[config.mk]
export PLATFORM = asap7
export DESIGN_NAME = mem_byte_bridge_flat
export DESIGN_NICKNAME = d
export VERILOG_FILES = /design/src/rtl/mem_byte_bridge_pkg.sv /design/src/rtl/mem_byte_bridge_if.sv /design/src/rtl/mem_byte_bridge.sv /design/src/flat_wrapper.sv
export SDC_FILE = /design/constraint.sdc
export NUM_CORES = 1
export LEC_CHECK = 0
export BUFFER_PORTS_ARGS = -buffer_cell BUFx2_ASAP7_75t_R
export CORE_MARGIN = 0.75
export CORE_UTILIZATION = 45
export CORNER = WC
export DETAILED_ROUTE_END_ITERATION = 16
export PLACE_DENSITY = 0.76
export SYNTH_ARGS = -nofsm -noshare
export SYNTH_HDL_FRONTEND = slang
export SYNTH_SLANG_ARGS = --single-unit
[constraint.sdc]
# times in ps, capacitances in fF
create_clock -name clk_i -period 630 [get_ports clk_i]
set_input_delay 126 -clock clk_i [delete_from_list [all_inputs] [get_ports clk_i]]
set_output_delay 126 -clock clk_i [all_outputs]
set_load 5 [all_outputs]
[src/rtl/mem_byte_bridge_pkg.sv]
// Shared types and constants for the byte-wide memory bridge.
package mem_byte_bridge_pkg;

  localparam int BYTE          = 8;
  localparam int MEM_ADDR_SIZE = 16;

  typedef enum logic [2:0] {
    IDLE,
    REQ,
    WAIT,
    DONE,
    DRAIN
  } bridge_state_t;

endpackage

[src/rtl/mem_byte_bridge_if.sv]
// Core-side and memory-side signals of the byte bridge; slave is the bridge's view.
interface mem_byte_bridge_if #(
  parameter int unsigned ADDR_W    = 16,
  parameter int unsigned MAX_BYTES = 3
);

  // Core side
  logic                     req_i;
  logic [ADDR_W-1:0]        addr_i;
  logic [1:0]               nbytes_i;
  logic                     we_i;
  logic [7:0]               wdata_i;
  logic                     flush_i;
  logic                     rdy_o;
  logic                     busy_o;
  logic                     valid_o;
  logic [8*MAX_BYTES-1:0]   data_o;

  // Memory side
  logic                     mem_req_o;
  logic [ADDR_W-1:0]        mem_addr_o;
  logic                     mem_we_o;
  logic [7:0]               mem_wdata_o;
  logic                     mem_gnt_i;
  logic                     mem_rvalid_i;
  logic [7:0]               mem_rdata_i;

  modport slave (
    input  req_i, addr_i, nbytes_i, we_i, wdata_i, flush_i,
    input  mem_gnt_i, mem_rvalid_i, mem_rdata_i,
    output rdy_o, busy_o, valid_o, data_o,
    output mem_req_o, mem_addr_o, mem_we_o, mem_wdata_o
  );

  modport master (
    output req_i, addr_i, nbytes_i, we_i, wdata_i, flush_i,
    output mem_gnt_i, mem_rvalid_i, mem_rdata_i,
    input  rdy_o, busy_o, valid_o, data_o,
    input  mem_req_o, mem_addr_o, mem_we_o, mem_wdata_o
  );

endinterface

[src/rtl/mem_byte_bridge.sv]
// Splits a 1-3 byte read or a 1-byte write into sequential byte accesses on a
// request/grant memory bus and assembles read bytes little-endian.
module mem_byte_bridge
  import mem_byte_bridge_pkg::*;
#(
  parameter int unsigned ADDR_W    = MEM_ADDR_SIZE,
  parameter int unsigned MAX_BYTES = 3
) (
  input logic               clk_i,
  input logic               rstn_i,
  mem_byte_bridge_if.slave  bus
);

  localparam int unsigned DATA_W = BYTE * MAX_BYTES;

  bridge_state_t     r_state, w_state_d;
  logic [ADDR_W-1:0] r_base, w_base_d;
  logic [1:0]        r_n, w_n_d;
  logic [1:0]        r_idx, w_idx_d;
  logic              r_we, w_we_d;
  logic [7:0]        r_wdata, w_wdata_d;
  logic [DATA_W-1:0] r_data, w_data_d;

  always_ff @(posedge clk_i or negedge rstn_i) begin
    if (!rstn_i) begin
      r_state <= IDLE;
      r_base  <= '0;
      r_n     <= 2'd1;
      r_idx   <= '0;
      r_we    <= 1'b0;
      r_wdata <= '0;
      r_data  <= '0;
    end else begin
      r_state <= w_state_d;
      r_base  <= w_base_d;
      r_n     <= w_n_d;
      r_idx   <= w_idx_d;
      r_we    <= w_we_d;
      r_wdata <= w_wdata_d;
      r_data  <= w_data_d;
    end
  end

  always_comb begin
    w_state_d = r_state;
    w_base_d  = r_base;
    w_n_d     = r_n;
    w_idx_d   = r_idx;
    w_we_d    = r_we;
    w_wdata_d = r_wdata;
    w_data_d  = r_data;

    unique case (r_state)
      IDLE: begin
        // flush_i blocks acceptance even though there is nothing to abort
        if (bus.req_i && !bus.flush_i) begin
          w_base_d  = bus.addr_i;
          w_we_d    = bus.we_i;
          w_wdata_d = bus.wdata_i;
          w_n_d     = (bus.we_i || bus.nbytes_i == 2'd0) ? 2'd1 : bus.nbytes_i;
          w_idx_d   = '0;
          w_data_d  = '0;
          w_state_d = REQ;
        end
      end

      REQ: begin
        if (bus.mem_gnt_i) begin
          if (r_we) w_state_d = bus.flush_i ? IDLE : DONE;
          else      w_state_d = bus.flush_i ? DRAIN : WAIT;
        end else if (bus.flush_i) begin
          w_state_d = IDLE;
        end
      end

      WAIT: begin
        if (bus.flush_i) begin
          // A granted read still owes us one response; swallow it in DRAIN
          w_state_d = bus.mem_rvalid_i ? IDLE : DRAIN;
        end else if (bus.mem_rvalid_i) begin
          w_data_d[BYTE*r_idx +: BYTE] = bus.mem_rdata_i;
          if (r_idx == r_n - 2'd1) begin
            w_state_d = DONE;
          end else begin
            w_idx_d   = r_idx + 2'd1;
            w_state_d = REQ;
          end
        end
      end

      DONE: w_state_d = IDLE;

      DRAIN: begin
        if (bus.mem_rvalid_i) w_state_d = IDLE;
      end

      default: w_state_d = IDLE;
    endcase
  end

  assign bus.rdy_o       = (r_state == IDLE);
  assign bus.busy_o      = (r_state != IDLE);
  assign bus.valid_o     = (r_state == DONE);
  assign bus.data_o      = r_data;
  assign bus.mem_req_o   = (r_state == REQ);
  assign bus.mem_addr_o  = r_base + ADDR_W'(r_idx);
  assign bus.mem_we_o    = (r_state == REQ) && r_we;
  assign bus.mem_wdata_o = r_wdata;

endmodule

[src/flat_wrapper.sv]
// flat-port wrapper written by rule: the top's interface ports become plain ports
module mem_byte_bridge_flat import mem_byte_bridge_pkg::*;
#(
  parameter int unsigned ADDR_W    = MEM_ADDR_SIZE,
  parameter int unsigned MAX_BYTES = 3
)
  (clk_i, rstn_i, bus_req_i, bus_addr_i, bus_nbytes_i, bus_we_i, bus_wdata_i, bus_flush_i, bus_mem_gnt_i, bus_mem_rvalid_i, bus_mem_rdata_i, bus_rdy_o, bus_busy_o, bus_valid_o, bus_data_o, bus_mem_req_o, bus_mem_addr_o, bus_mem_we_o, bus_mem_wdata_o);
  mem_byte_bridge_if #(.ADDR_W(ADDR_W), .MAX_BYTES(MAX_BYTES)) bus_i ();
  input logic clk_i;
  input logic rstn_i;
  input wire logic [$bits(bus_i.req_i)-1:0] bus_req_i;
  input wire logic [$bits(bus_i.addr_i)-1:0] bus_addr_i;
  input wire logic [$bits(bus_i.nbytes_i)-1:0] bus_nbytes_i;
  input wire logic [$bits(bus_i.we_i)-1:0] bus_we_i;
  input wire logic [$bits(bus_i.wdata_i)-1:0] bus_wdata_i;
  input wire logic [$bits(bus_i.flush_i)-1:0] bus_flush_i;
  input wire logic [$bits(bus_i.mem_gnt_i)-1:0] bus_mem_gnt_i;
  input wire logic [$bits(bus_i.mem_rvalid_i)-1:0] bus_mem_rvalid_i;
  input wire logic [$bits(bus_i.mem_rdata_i)-1:0] bus_mem_rdata_i;
  output wire logic [$bits(bus_i.rdy_o)-1:0] bus_rdy_o;
  output wire logic [$bits(bus_i.busy_o)-1:0] bus_busy_o;
  output wire logic [$bits(bus_i.valid_o)-1:0] bus_valid_o;
  output wire logic [$bits(bus_i.data_o)-1:0] bus_data_o;
  output wire logic [$bits(bus_i.mem_req_o)-1:0] bus_mem_req_o;
  output wire logic [$bits(bus_i.mem_addr_o)-1:0] bus_mem_addr_o;
  output wire logic [$bits(bus_i.mem_we_o)-1:0] bus_mem_we_o;
  output wire logic [$bits(bus_i.mem_wdata_o)-1:0] bus_mem_wdata_o;
  assign bus_i.req_i = bus_req_i;
  assign bus_i.addr_i = bus_addr_i;
  assign bus_i.nbytes_i = bus_nbytes_i;
  assign bus_i.we_i = bus_we_i;
  assign bus_i.wdata_i = bus_wdata_i;
  assign bus_i.flush_i = bus_flush_i;
  assign bus_i.mem_gnt_i = bus_mem_gnt_i;
  assign bus_i.mem_rvalid_i = bus_mem_rvalid_i;
  assign bus_i.mem_rdata_i = bus_mem_rdata_i;
  assign bus_rdy_o = bus_i.rdy_o;
  assign bus_busy_o = bus_i.busy_o;
  assign bus_valid_o = bus_i.valid_o;
  assign bus_data_o = bus_i.data_o;
  assign bus_mem_req_o = bus_i.mem_req_o;
  assign bus_mem_addr_o = bus_i.mem_addr_o;
  assign bus_mem_we_o = bus_i.mem_we_o;
  assign bus_mem_wdata_o = bus_i.mem_wdata_o;
  mem_byte_bridge #(.ADDR_W(ADDR_W), .MAX_BYTES(MAX_BYTES)) u_core (.clk_i(clk_i), .rstn_i(rstn_i), .bus(bus_i));
endmodule
## After elaboration in Yosys (flattened, before gate mapping)

Cells that the tools add are included.

| word-level totals | value |
|---|---|
| word-level logic and storage cells | 60 |
| input port bits | 41 |
| register bits after elaboration | 56 |

| cells by class | value |
|---|---|
| shifts and indexed selects | 2 |
| reduce and logical (&&, ||, !) cells | 12 |
| equality and inequality tests | 12 |
| add/subtract/negate cells | 4 |
| muxes and demuxes | 23 |

Operator list:

| cell | count |
|---|---|
| 2-to-1 mux 24 bit | 3 |
| case mux 24 bit (2 select lines) | 1 |
| negation 5 -> 34 bit | 1 |
| variable shift 8 x 34 -> 24 bit (first input constant) | 1 |
| variable part select 8 x 34 -> 24 bit | 1 |
| 2-to-1 mux 3 bit | 9 |
| bitwise mux 24 bit | 1 |
| adder 16 x 2 -> 16 bit | 1 |
| 2-to-1 mux 2 bit | 7 |
| case mux 3 bit (4 select lines) | 1 |
| inequality test 2 bit (second input constant) | 4 |
| AND reduction 4 bit | 2 |
| == test 3 x 2 -> 1 bit (second input constant) | 2 |
| inequality test 3 bit (second input constant) | 2 |
| AND reduction 5 bit | 1 |
| case mux 2 bit (2 select lines) | 1 |
| == test 3 x 1 -> 1 bit (second input constant) | 1 |
| == test 3 bit (second input constant) | 1 |
| zero test 3 bit | 1 |
| nonzero test 3 bit | 1 |
| adder 2 x 1 -> 2 bit (second input constant) | 1 |
| == test 2 bit | 1 |
| logical AND 1 bit | 2 |
| zero test 2 bit | 1 |
| other kinds (6) | 6 |

## Logic depth before layout (Yosys ltp)

Gate-level depths: netlist of run 1.

| logic depth | value |
|---|---|
| word-level depth | 6 |
| depth in mapped cells | 8 |
| gate-level depth less buffers | 7 |

## Worst setup path before layout of run 1

OpenSTA, ideal clock, no wires.

| timing path | value |
|---|---|
| path type | reg-to-output |
| from | reg u_core.r_idx[1] |
| to | out bus_mem_addr_o[12] |
| stages on the path, launching flop included | 8 |
| path buffers | 0 |
| data required time | 504.0 ps |
| slack | -57.4 ps |
| arrival | 561.4 ps |
| path through | DFFASRHQNx1 -> INVx1 -> FAx1 -> OR5x2 -> OR4x2 -> OR3x1 -> OR2x2 -> XOR2x1 |

| between the ends | value |
|---|---|
| cells in the longest elaborated chain, start to end | 1 |

Ends and longest elaborated chain:

| item | line | RTL |
|---|---|---|
| start, declared | mem_byte_bridge.sv:19 | `logic [1:0] r_idx, w_idx_d;` |
| start signal, assigned | mem_byte_bridge.sv:37 | `r_idx <= w_idx_d;` |
| adder 16 x 2 -> 16 bit | mem_byte_bridge.sv:106 | `assign bus.mem_addr_o = r_base + ADDR_W'(r_idx);` |
| end, declared | flat_wrapper.sv:25 | `output wire logic [$bits(bus_i.mem_addr_o)-1:0] bus_mem_addr_o;` |

Every way passes these cells.

## Final worst setup path of run 1

| timing path | value |
|---|---|
| from | reg u_core.r_idx[0] |
| to | out bus_mem_addr_o[14] |

Same word-level chain as after synthesis.

==> out/results.txt, run 1 <==
# diodes: 0
WL per Instance: 1.59 um
Vias per cell: 6.10
Post-route insts no fill: 508
CP arrival: 607 ps
Clk buf depth: 2
M3 routed WL: 383 um
H-tree Lvls: 2
Gr usage total: 8.20%
Synth Register Bits: 56
Fmax: 1360 MHz
RSZ-0062 raised after global routing: yes
Placed cells: 495
Endpoint class of the critical path: primary output
Critical Path Start Type: register
Slowest stage cell, crit path: DFFASRHQNx1
Final worst setup slack: -103 ps
Final TNS setup: -708 ps
DRC: 0
Initial core utilization: 45.9%
Area contributors post-synth: DFFASRHQNx1 (51%), AO21x1 (6.3%), AO22x1 (6.3%)
Worst slack, placed: -16.0 ps
PwrDens: 7640 nW/um2
M4 WL: 108 um
Max layer used: M5
TritonCTS buffer count: 5
Final Net Count: 479
Gp weighted congestion: 0.528
Largest net degree at the start of global routing: 45
Total power: 415 uW
Fillers: 471
Share of cells above drive strength 1: 37.4%
Largest stage delay, worst path: 113 ps
Status: finished, violations left
Core region area: 90.3 um2
Worst vdd ir: 0.00208 V
Leakage: 532 nW
Fin. Hold Viols: 0
Min Tclk post-route: 733 ps
Critical Path RT: 504 ps
Hold Buf Count CTS: 0
Synthesized area per cell: 0.147 um2
First-pass DRT Iterations: 3
Multi-input gate area: 16.8 um2
M2 wire length: 293 um
CP Max Fanout: 4
Max Cap Violations: 0
Worst-Margin Slew: 200 ps
Die width: 11.1 um
Number of routed nets with antenna violations: 0
Later-pin clock latency in the skew report: 87 ps
Critical path class: reg2out
Crit path cell chain: NOR2x1, FAx1, OR5x2, OR4x2, OR3x1, BUFx3, XOR2x2, BUFx6f
Vias after detailed routing: 3099
Setup Skew: 10.2 ps
Sequential area share after synthesis: 51.2%
Initial DRC Count: 83
Cell Rows: 35
Vias in the first global route: 2955
Min-delay worst type: in2reg
Syn Inst Count: 282
# clock sinks: 56
Register area: 21.2 um2
Post-synth top area share: 51.2%
Final core occ: 60.1%
Max_slew headroom: 37.5%
Failing checks: negative setup slack
Area growth, synth to finish: 31.0%
Yosys warnings: 1
Netlist cell types: 28
Final setup viols: 9
Worst-path clk slew: 76 ps
CTS tree: done
Overflow after GRT: 0
Max-slew violation count: 0
Crit share post-route: 116%
Mapped Area: 41.5 um2
Clk root buf: BUFx2
Routed Wire Length: 807 um
Die height: 11.1 um
Die area: 123 um2
Dpl hpwl: 618 um
Number of I/O port buffers: 93
I/O pin count: 94
Global-route wire length before repair: 1320 um
Cell taking the most area after synthesis: DFFASRHQNx1
synthesized netlist by cell type:
cell type and count:
DFFASRHQNx1 56, INVx1 48, AO21x1 30, NOR2x1 21
AO22x1 20, AND2x2 18, BUFx2 18, AO32x1 10
XOR2x2 10, AND3x1 8, OR3x1 8, OAI21x1 6
NAND2x1 5, OA21x2 5, OR2x2 3, OR4x1 3
OA211x2 2, AND4x1 1, BUFx3 1, FAx1 1
NOR3x1 1, OA22x2 1, OA31x2 1, OR4x2 1
OR5x2 1, TIEHIx1 1, XNOR2x2 1, XOR2x1 1
cells in the final DEF, fill, tap and decap left out, types with 2 or more instances in the layout:
cell / instances
OA211x2: 2
INVx1: 47
AND3x1: 8
NOR2x1: 21
BUFx3: 5
BUFx2: 102
AND2x2: 16
OA21x2: 5
TIEHIx1: 56
BUFx6f: 9
OR2x2: 3
NAND2x1: 5
OR4x1: 3
AO22x1: 20
OAI21x1: 6
DFFASRHQNx1: 56
AO21x1: 30
OR3x1: 8
BUFx4f: 2
XOR2x2: 10
AO32x1: 10
AND2x4: 2
cells by family (layout without fill, tap and decap cells):
family | after synthesis | count (layout) | synth area share (%)
simple gates | 70 | 70 | 15.3
xor+xnor | 12 | 12 | 4.68
buf+inv | 67 | 168 | 8.44
flops | 56 | 56 | 51.2
compound gates | 75 | 75 | 19.8
fa+ha+maj | 1 | 1 | 0.492
other cells | 1 | 56 | 0.105
critical path, delay by kind of cell, from the launching register on:
family | cells | cell delay, ps
and+or+nand+nor | 4 | 252
DFF | 1 | 113
buffers and inverters | 2 | 65
xor gates and xnor gates | 1 | 50
adders and majority gates | 1 | 38
registers in the layout, summed over array words and instances (netlist names):
signal / flops
u_core.r_base: 16
u_core.r_state: 3
u_core.r_idx: 2
u_core.bus.mem_wdata_o: 8
u_core.r_n: 2
u_core.r_we: 1
u_core.bus.data_o: 24
per-stage QoR:
step,cell area (um2),hold WS [ps]
after floorplan,43.9,83.2
after global placement,52.4,95.9
after detailed placement,52.4,98.6
after CTS,53.9,51.2
after global routing,54.3,43.5
final,54.3,51.7
layout make-up:
type                    instances  area share, %
clock inverters                 1          0.161
clock buffers                   7           1.13
tie cells                      56           4.51
inverters                      48           3.89
well taps                      70           3.76
repair buffers                112           16.5
flip-flops and latches         56           39.1
multi-input cells             158           30.9
power by group:
part / switching [mW] / internal [mW] / leakage (nW)
combinational: 0.131 / 0.109 / 404
clock: 0.0244 / 0.0125 / 10.4
sequential: 0.0247 / 0.113 / 118
final timing paths:
kind / startpoint / to / slack [ps] / cells after the start
max in group asynchronous: rstn_i / u_core.bus.data_o[4] / 413 / 2
setup reg to reg: u_core.r_state[1] / u_core.r_base[1] / 158 / 5
min in group asynchronous: rstn_i / u_core.bus.data_o[15] / 57 / 1
setup / recovery: u_core.r_idx[0] / bus_mem_addr_o[14] / -103 / 8
hold reg to reg: u_core.r_n[1] / u_core.r_n[1] / 95 / 1
hold / removal: bus_addr_i[6] / u_core.r_base[6] / 52 / 2
routing by layer:
layer	vias up	GRT usage, %
M2	1654	17.9
M7	-	0
M5	0	1.78
M3	229	16.3
M1	1177	-
M4	39	4.27
M6	0	0
repair_timing:
action,4_1_cts,5_1_grt
pin swaps,7,6
gates resized for setup,26,7
setup buffers,2,3
endpoints found under the setup margin,10,11
cloned,0,0
No activity file was read; power rests on OpenSTA's default activity.
==> run 2: changes to the inputs <==
--- a/config.mk
+++ b/config.mk
@@ -5,12 +5,12 @@
 export SDC_FILE = /design/constraint.sdc
 export NUM_CORES = 1
 export LEC_CHECK = 0
-export BUFFER_PORTS_ARGS = -buffer_cell BUFx2_ASAP7_75t_R
+export BUFFER_PORTS_ARGS = -buffer_cell BUFx4_ASAP7_75t_R
 export CORE_MARGIN = 0.75
 export CORE_UTILIZATION = 45
 export CORNER = WC
 export DETAILED_ROUTE_END_ITERATION = 16
-export PLACE_DENSITY = 0.76
+export PLACE_DENSITY = 0.73
 export SYNTH_ARGS = -nofsm -noshare
 export SYNTH_HDL_FRONTEND = slang
 export SYNTH_SLANG_ARGS = --single-unit
==> constraint.sdc (replaced) <==
# times in ps, capacitances in fF
create_clock -name clk_i -period 730 [get_ports clk_i]
set_input_delay 146 -clock clk_i [delete_from_list [all_inputs] [get_ports clk_i]]
set_output_delay 146 -clock clk_i [all_outputs]
set_load 5 [all_outputs]
==> out/results.txt, run 2 (synthesis results as in run 1) <==
Status: finished, violations left
Failing checks: negative setup slack
Most common cell after layout, fill and taps aside: BUFx4
Commonest non-fill, non-tap cells in the layout: BUFx4 (87), DFFASRHQNx1 (56), TIEHIx1 (56)
Setup Skew: 9.33 ps (-0.865 ps)
Critical Path RT: 584 ps (+80 ps)
First-pass DRT Iterations: 3 (unchanged)
Critical Path Start Type: register
R2r startpoint: u_core.r_state[1]
Largest net degree at the start of global routing: 57 (+27%)
Max-slew violation count: 0 (unchanged)
Crit path cell chain: NOR2x1, FAx1, OR5x2, OR4x2, OR3x1, OR2x2, XOR2x1, BUFx6f
# diodes: 0 (unchanged)
Final setup viols: 6 (-3)
Worst-path clk slew: 73 ps (-3 ps)
Crit share post-route: 103%
Worst slack, placed: 40.7 ps (+56.7 ps)
DRC: 0 (unchanged)
CTS tree: done
CP arrival: 605 ps (-2 ps)
Clk buf depth: 2 (unchanged)
# clock sinks: 56 (unchanged)
I/O pin count: 94 (unchanged)
Routed Wire Length: 762 um (-5.6%)
Largest register FFs: 24 (unchanged)
H-tree Lvls: 2 (unchanged)
Gp weighted congestion: 0.531 (+0.61%)
CP Max Fanout: 4 (unchanged)
M4 GRT Util: 3.58% (-0.69 points)
Number of I/O port buffers: 93 (unchanged)
Share of cells above drive strength 1: 36.6% (-0.87 points)
TritonCTS buffer count: 5 (unchanged)
Vias after detailed routing: 2957 (-4.6%)
Crit path from: u_core.r_base[0]
Endpoint class of the critical path: primary output
Final Net Count: 473 (-1.3%)
Slowest stage cell, crit path: DFFASRHQNx1
Vias per cell: 5.89 (-3.4%)
Fillers: 494 (+4.9%)
Critical path class: reg2out
Max Cap Violations: 0 (unchanged)
WL per Instance: 1.52 um (-4.4%)
Gr usage total: 7.81% (-0.38 points)
Die area: 123 um2 (unchanged)
Max_slew headroom: 40.8% (+3.3 points)
Overflow after GRT: 0 (unchanged)
Min-delay worst type: in2async
Core region area: 90.3 um2 (unchanged)
Number of routed nets with antenna violations: 0 (unchanged)
Worst-Margin Slew: 190 ps (-10.5 ps)
Cell Rows: 35 (unchanged)
Final worst setup slack: -20.9 ps (+82.3 ps)
Die width: 11.1 um (unchanged)
Initial DRC Count: 78 (-6.0%)
Leakage: 608 nW (+14%)
Vias in the first global route: 2868 (-2.9%)
Worst vdd ir: 0.00154 V (-26%)
RSZ-0062 raised after global routing: yes
Later-pin clock latency in the skew report: 86 ps (about the same)
M2 GRT Util: 17.7% (-0.13 points)
M3 usage: 15.0% (-1.3 points)
Dpl hpwl: 590 um (-4.5%)
Min Tclk post-route: 751 ps
PwrDens: 6540 nW/um2 (-14%)
Global-route wire length before repair: 1280 um (-3.5%)
Largest stage delay, worst path: 114 ps (about the same)
Die height: 11.1 um (unchanged)
Final core occ: 62.1% (+2.0 points)
GRT Max-Usage Layer: M2
Fmax: 1330 MHz
Clk root buf: BUFx2
Fin. Hold Viols: 0 (unchanged)
Area growth, synth to finish: 35.3%
Initial core utilization: 45.9% (unchanged)
[run 2: changes by cell type in the layout (fill, tap and decap cells not counted), sizes merged]
cell	previous run	this run
BUF	119	113
[run 2: cell type report]
type                            count  area [um2]  share of cell area (%)
Multi-Input combinational cell    158        16.8                    29.9
Clock inverter                      1      0.0875                   0.156
Clock buffer                        7       0.612                    1.09
Inverter                           48        2.11                    3.77
Sequential cell                    56        21.2                    37.8
Timing Repair Buffer              106        10.8                    19.3
Tap cell                           70        2.04                    3.64
Tie cell                           56        2.45                    4.37
[run 2: worst max-delay path, delay by kind of cell, from the launching register on]
family        cells  cell delay [ps]
xor+xnor          1               40
fa+ha+maj         1               34
buf+inv           1               34
flops             1              114
simple gates      5              295
[run 2: per-layer routing]
metal / vias up / routed length, um / part of all wire (%)
M1: 1164 / - / -
M2: 1580 / 287 / 38
M3: 168 / 370 / 49
M4: 45 / 77 / 10
M5: 0 / 27 / 3.5
M6: 0 / 0 / 0
M7: - / 0 / 0
[run 2: final timing paths]
kind                                         to  slack [ps]  cells after the start
setup reg to reg               u_core.r_base[1]         257                      5
hold reg to reg            u_core.bus.data_o[9]          96                      2
min in group clk_i            u_core.r_base[11]          86                      2
max in group asynchronous         u_core.r_n[0]         547                      1
setup / recovery             bus_mem_addr_o[12]         -21                      8
hold / removal                u_core.r_base[10]          86                      1
[run 2: metrics by stage]
step | area, um2 | cells | total power, mW | hold slack (ps) | setup TNS, ps
floorplan | 43.9 | 337 | 0.274 | 91.9 | 0
CTS | 55.9 | 500 | 0.368 | 85.1 | -103
global route | 56.1 | 502 | 0.380 | 76.7 | -258
detailed placement | 54.5 | 487 | 0.333 | 98.4 | 0
global placement | 54.5 | 487 | 0.331 | 96.0 | 0
finish | 56.1 | 502 | 0.367 | 85.7 | -84.2
[run 2: power breakdown]
group          switching, mW  internal [mW]  total [mW]  leakage (nW)
combinational          0.109          0.105       0.215           480
clock                 0.0210         0.0108      0.0319          10.4
sequential            0.0228         0.0974       0.120           118
[run 2: timing repair]
item / 4_1_cts / 5_1_grt
setup buffers: 5 / 2
pin swaps: 8 / 3
endpoints found under the setup margin: 6 / 7
gates resized for setup: 15 / 2
hold buffers: 0 / 0
==> run 3: changes to the inputs <==
==> constraint.sdc (replaced) <==
# times in ps, capacitances in fF
create_clock -name clk_i -period 904 [get_ports clk_i]
set_input_delay 180.8 -clock clk_i [delete_from_list [all_inputs] [get_ports clk_i]]
set_output_delay 180.8 -clock clk_i [all_outputs]
set_load 5 [all_outputs]
==> out/results.txt, run 3 (synthesis results as in run 1) <==
R2r startpoint: u_core.r_state[1]
DRC: 0 (unchanged)
Final Net Count: 465 (-1.7%)
CTS tree: done
Vias after detailed routing: 2941 (-0.54%)
H-tree Lvls: 2 (unchanged)
Top cell family by delay on the critical path: simple AND/OR/NAND/NOR gates
Final TNS setup: 0 ps (+84.2 ps)
Die area: 123 um2 (unchanged)
Hold wc startpoint: u_core.r_n[1]
PwrDens: 5330 nW/um2 (-19%)
Clk root buf: BUFx2
Critical Path Start Type: register
Min-delay worst type: reg2reg
Fin. Hold Viols: 0 (unchanged)
Final instance area: 55.1 um2 (-1.8%)
Commonest non-fill, non-tap cells in the layout: BUFx4 (93), DFFASRHQNx1 (56), TIEHIx1 (56)
Max Cap Violations: 0 (unchanged)
Seq pwr share: 33.3% (+0.5 points)
Vias in the first global route: 2938 (+2.4%)
Final core occ: 61.0% (-1.1 points)
Number of I/O port buffers: 93 (unchanged)
Largest stage delay, worst path: 109 ps (-5 ps)
Dpl hpwl: 602 um (+2.0%)
# clock sinks: 56 (unchanged)
Critical Path RT: 723 ps (+139 ps)
Vias per cell: 5.97 (+1.3%)
TritonCTS buffer count: 5 (unchanged)
Largest net degree at the start of global routing: 57 (unchanged)
Setup Skew: 8.76 ps (-0.568 ps)
Area growth, synth to finish: 32.8%
Crit path cell chain: INVx1, FAx1, OR5x2, OR4x2, OR3x1, OR2x2, XOR2x1, BUFx4
Fillers: 470 (-4.9%)
Slowest stage cell, crit path: DFFASRHQNx1
Switching Share: 41.5% (-0.21 points)
Power share of the combinational group: 57.7% (-0.8 points)
Later-pin clock latency in the skew report: 85 ps (about the same)
Core region area: 90.3 um2 (unchanged)
Share of cells above drive strength 1: 35.0% (-1.6 points)
Critical path class: reg2out
Die height: 11.1 um (unchanged)
Initial core utilization: 45.9% (unchanged)
Initial DRC Count: 73 (-6.4%)
Hold WS: 96.6 ps (+10.9 ps)
Cell Rows: 35 (unchanged)
Overflow after GRT: 0 (unchanged)
Routed Wire Length: 767 um (+0.66%)
Max-slew violation count: 0 (unchanged)
Max_slew headroom: 16.7% (-24 points)
Number of routed nets with antenna violations: 0 (unchanged)
Most common cell after layout, fill and taps aside: BUFx4
Placed Area: 54.1 um2 (-0.70%)
# diodes: 0 (unchanged)
Global-route wire length before repair: 1310 um (+2.2%)
Reg2reg setup slack: 388 ps (+130 ps)
Gr usage total: 8.05% (+0.23 points)
CP arrival: 691 ps (+86 ps)
Worst Hold End: u_core.r_n[1]
RR Endpoint: u_core.r_base[1]
Largest register FFs: 24 (unchanged)
First-pass DRT Iterations: 4 (+1)
R2R depth: 5 (unchanged)
Internal power: 171 uW (-20%)
Min Tclk post-route: 872 ps
Net Sw Power: 122 uW (-20%)
Clock power frac: 9.0% (+0.3 points)
Crit share post-route: 96.4%
Worst vdd ir: 0.00128 V (-17%)
Worst-path clk slew: 68 ps (-6 ps)
RSZ-0062 raised after global routing: no
CP bufs+invs: 2 (+1)
Gp weighted congestion: 0.535 (+0.85%)
Endpoint class of the critical path: primary output
Leakage: 582 nW (-4.3%)
Worst-Margin Slew: 267 ps (+77.0 ps)
CP Max Fanout: 5 (+1)
I/O pin count: 94 (unchanged)
Status: finished, final reports clean
Die width: 11.1 um (unchanged)
Fmax: 1150 MHz
Hold Crit Depth: 1
WL per Instance: 1.56 um (+2.5%)
Clk buf depth: 2 (unchanged)
Final setup viols: 0 (-6)
==> run 3: power by group through the flow <==
stage / sequential [mW] / combinational, mW / clock, mW
global placement: 0.100 / 0.166 / 0
global route: 0.0996 / 0.177 / 0.0284
detailed placement: 0.100 / 0.167 / 0
finish: 0.0978 / 0.169 / 0.0263
floorplan: 0.0950 / 0.127 / 0
CTS: 0.0985 / 0.168 / 0.0268
==> run 3: per-stage QoR <==
stage	std cells	setup slack, ps	total power [mW]
finish	493	32.4	0.294
global placement	482	109	0.266
CTS	490	5.54	0.294
detailed placement	482	101	0.268
global route	493	7.39	0.305
floorplan	337	162	0.222
==> run 3: what timing repair did <==
action | CTS | global route
endpoints found under the setup margin | 2 | 2
setup buffers | 1 | 3
resized for setup | 0 | 0
hold buffers | 0 | 0
==> run 3: worst register-to-register path, stage delays in order (launching register included) <==
cell	delay (ps)
DFFASRHQNx1	150
AND3x1	62
AND3x1	44
BUFx2	128
AND2x2	79
AO21x1	27
==> run 3: worst max path at each step <==
stage / start / endpoint / slack [ps] / depth (start not counted)
2_1_floorplan: u_core.r_idx[1] / bus_mem_addr_o[12] / 162 / 7
3_3_place_gp: u_core.r_idx[1] / bus_mem_addr_o[12] / 109 / 8
3_5_place_dp: u_core.r_idx[1] / bus_mem_addr_o[12] / 101 / 8
4_1_cts: u_core.r_idx[0] / bus_mem_addr_o[12] / 6 / 8
5_1_grt: u_core.r_idx[0] / bus_mem_addr_o[15] / 7 / 8
6_report: u_core.r_idx[1] / bus_mem_addr_o[12] / 32 / 8
==> run 3: area by class of cell <==
type,count,area (um2),area share [%]
clock buffer,7,0.714,1.30
inverter,48,2.10,3.81
multi-input combinational,158,16.7,30.3
sequential,56,21.2,38.5
tap,70,2.04,3.71
tie,56,2.45,4.45
timing repair buffer,98,9.86,17.9
==> run 3: routing by layer <==
layer  vias to the layer above  wire (um)  GRT usage (%)  part of all wire (%)
M3                         184        373           15.7                    49
M4                          45         88           3.75                    11
M7                           -          0              0                     0
M5                           0         30           2.39                   3.9
M6                           0          0              0                     0
M1                        1148          -              -                     -
M2                        1564        274           17.8                    36
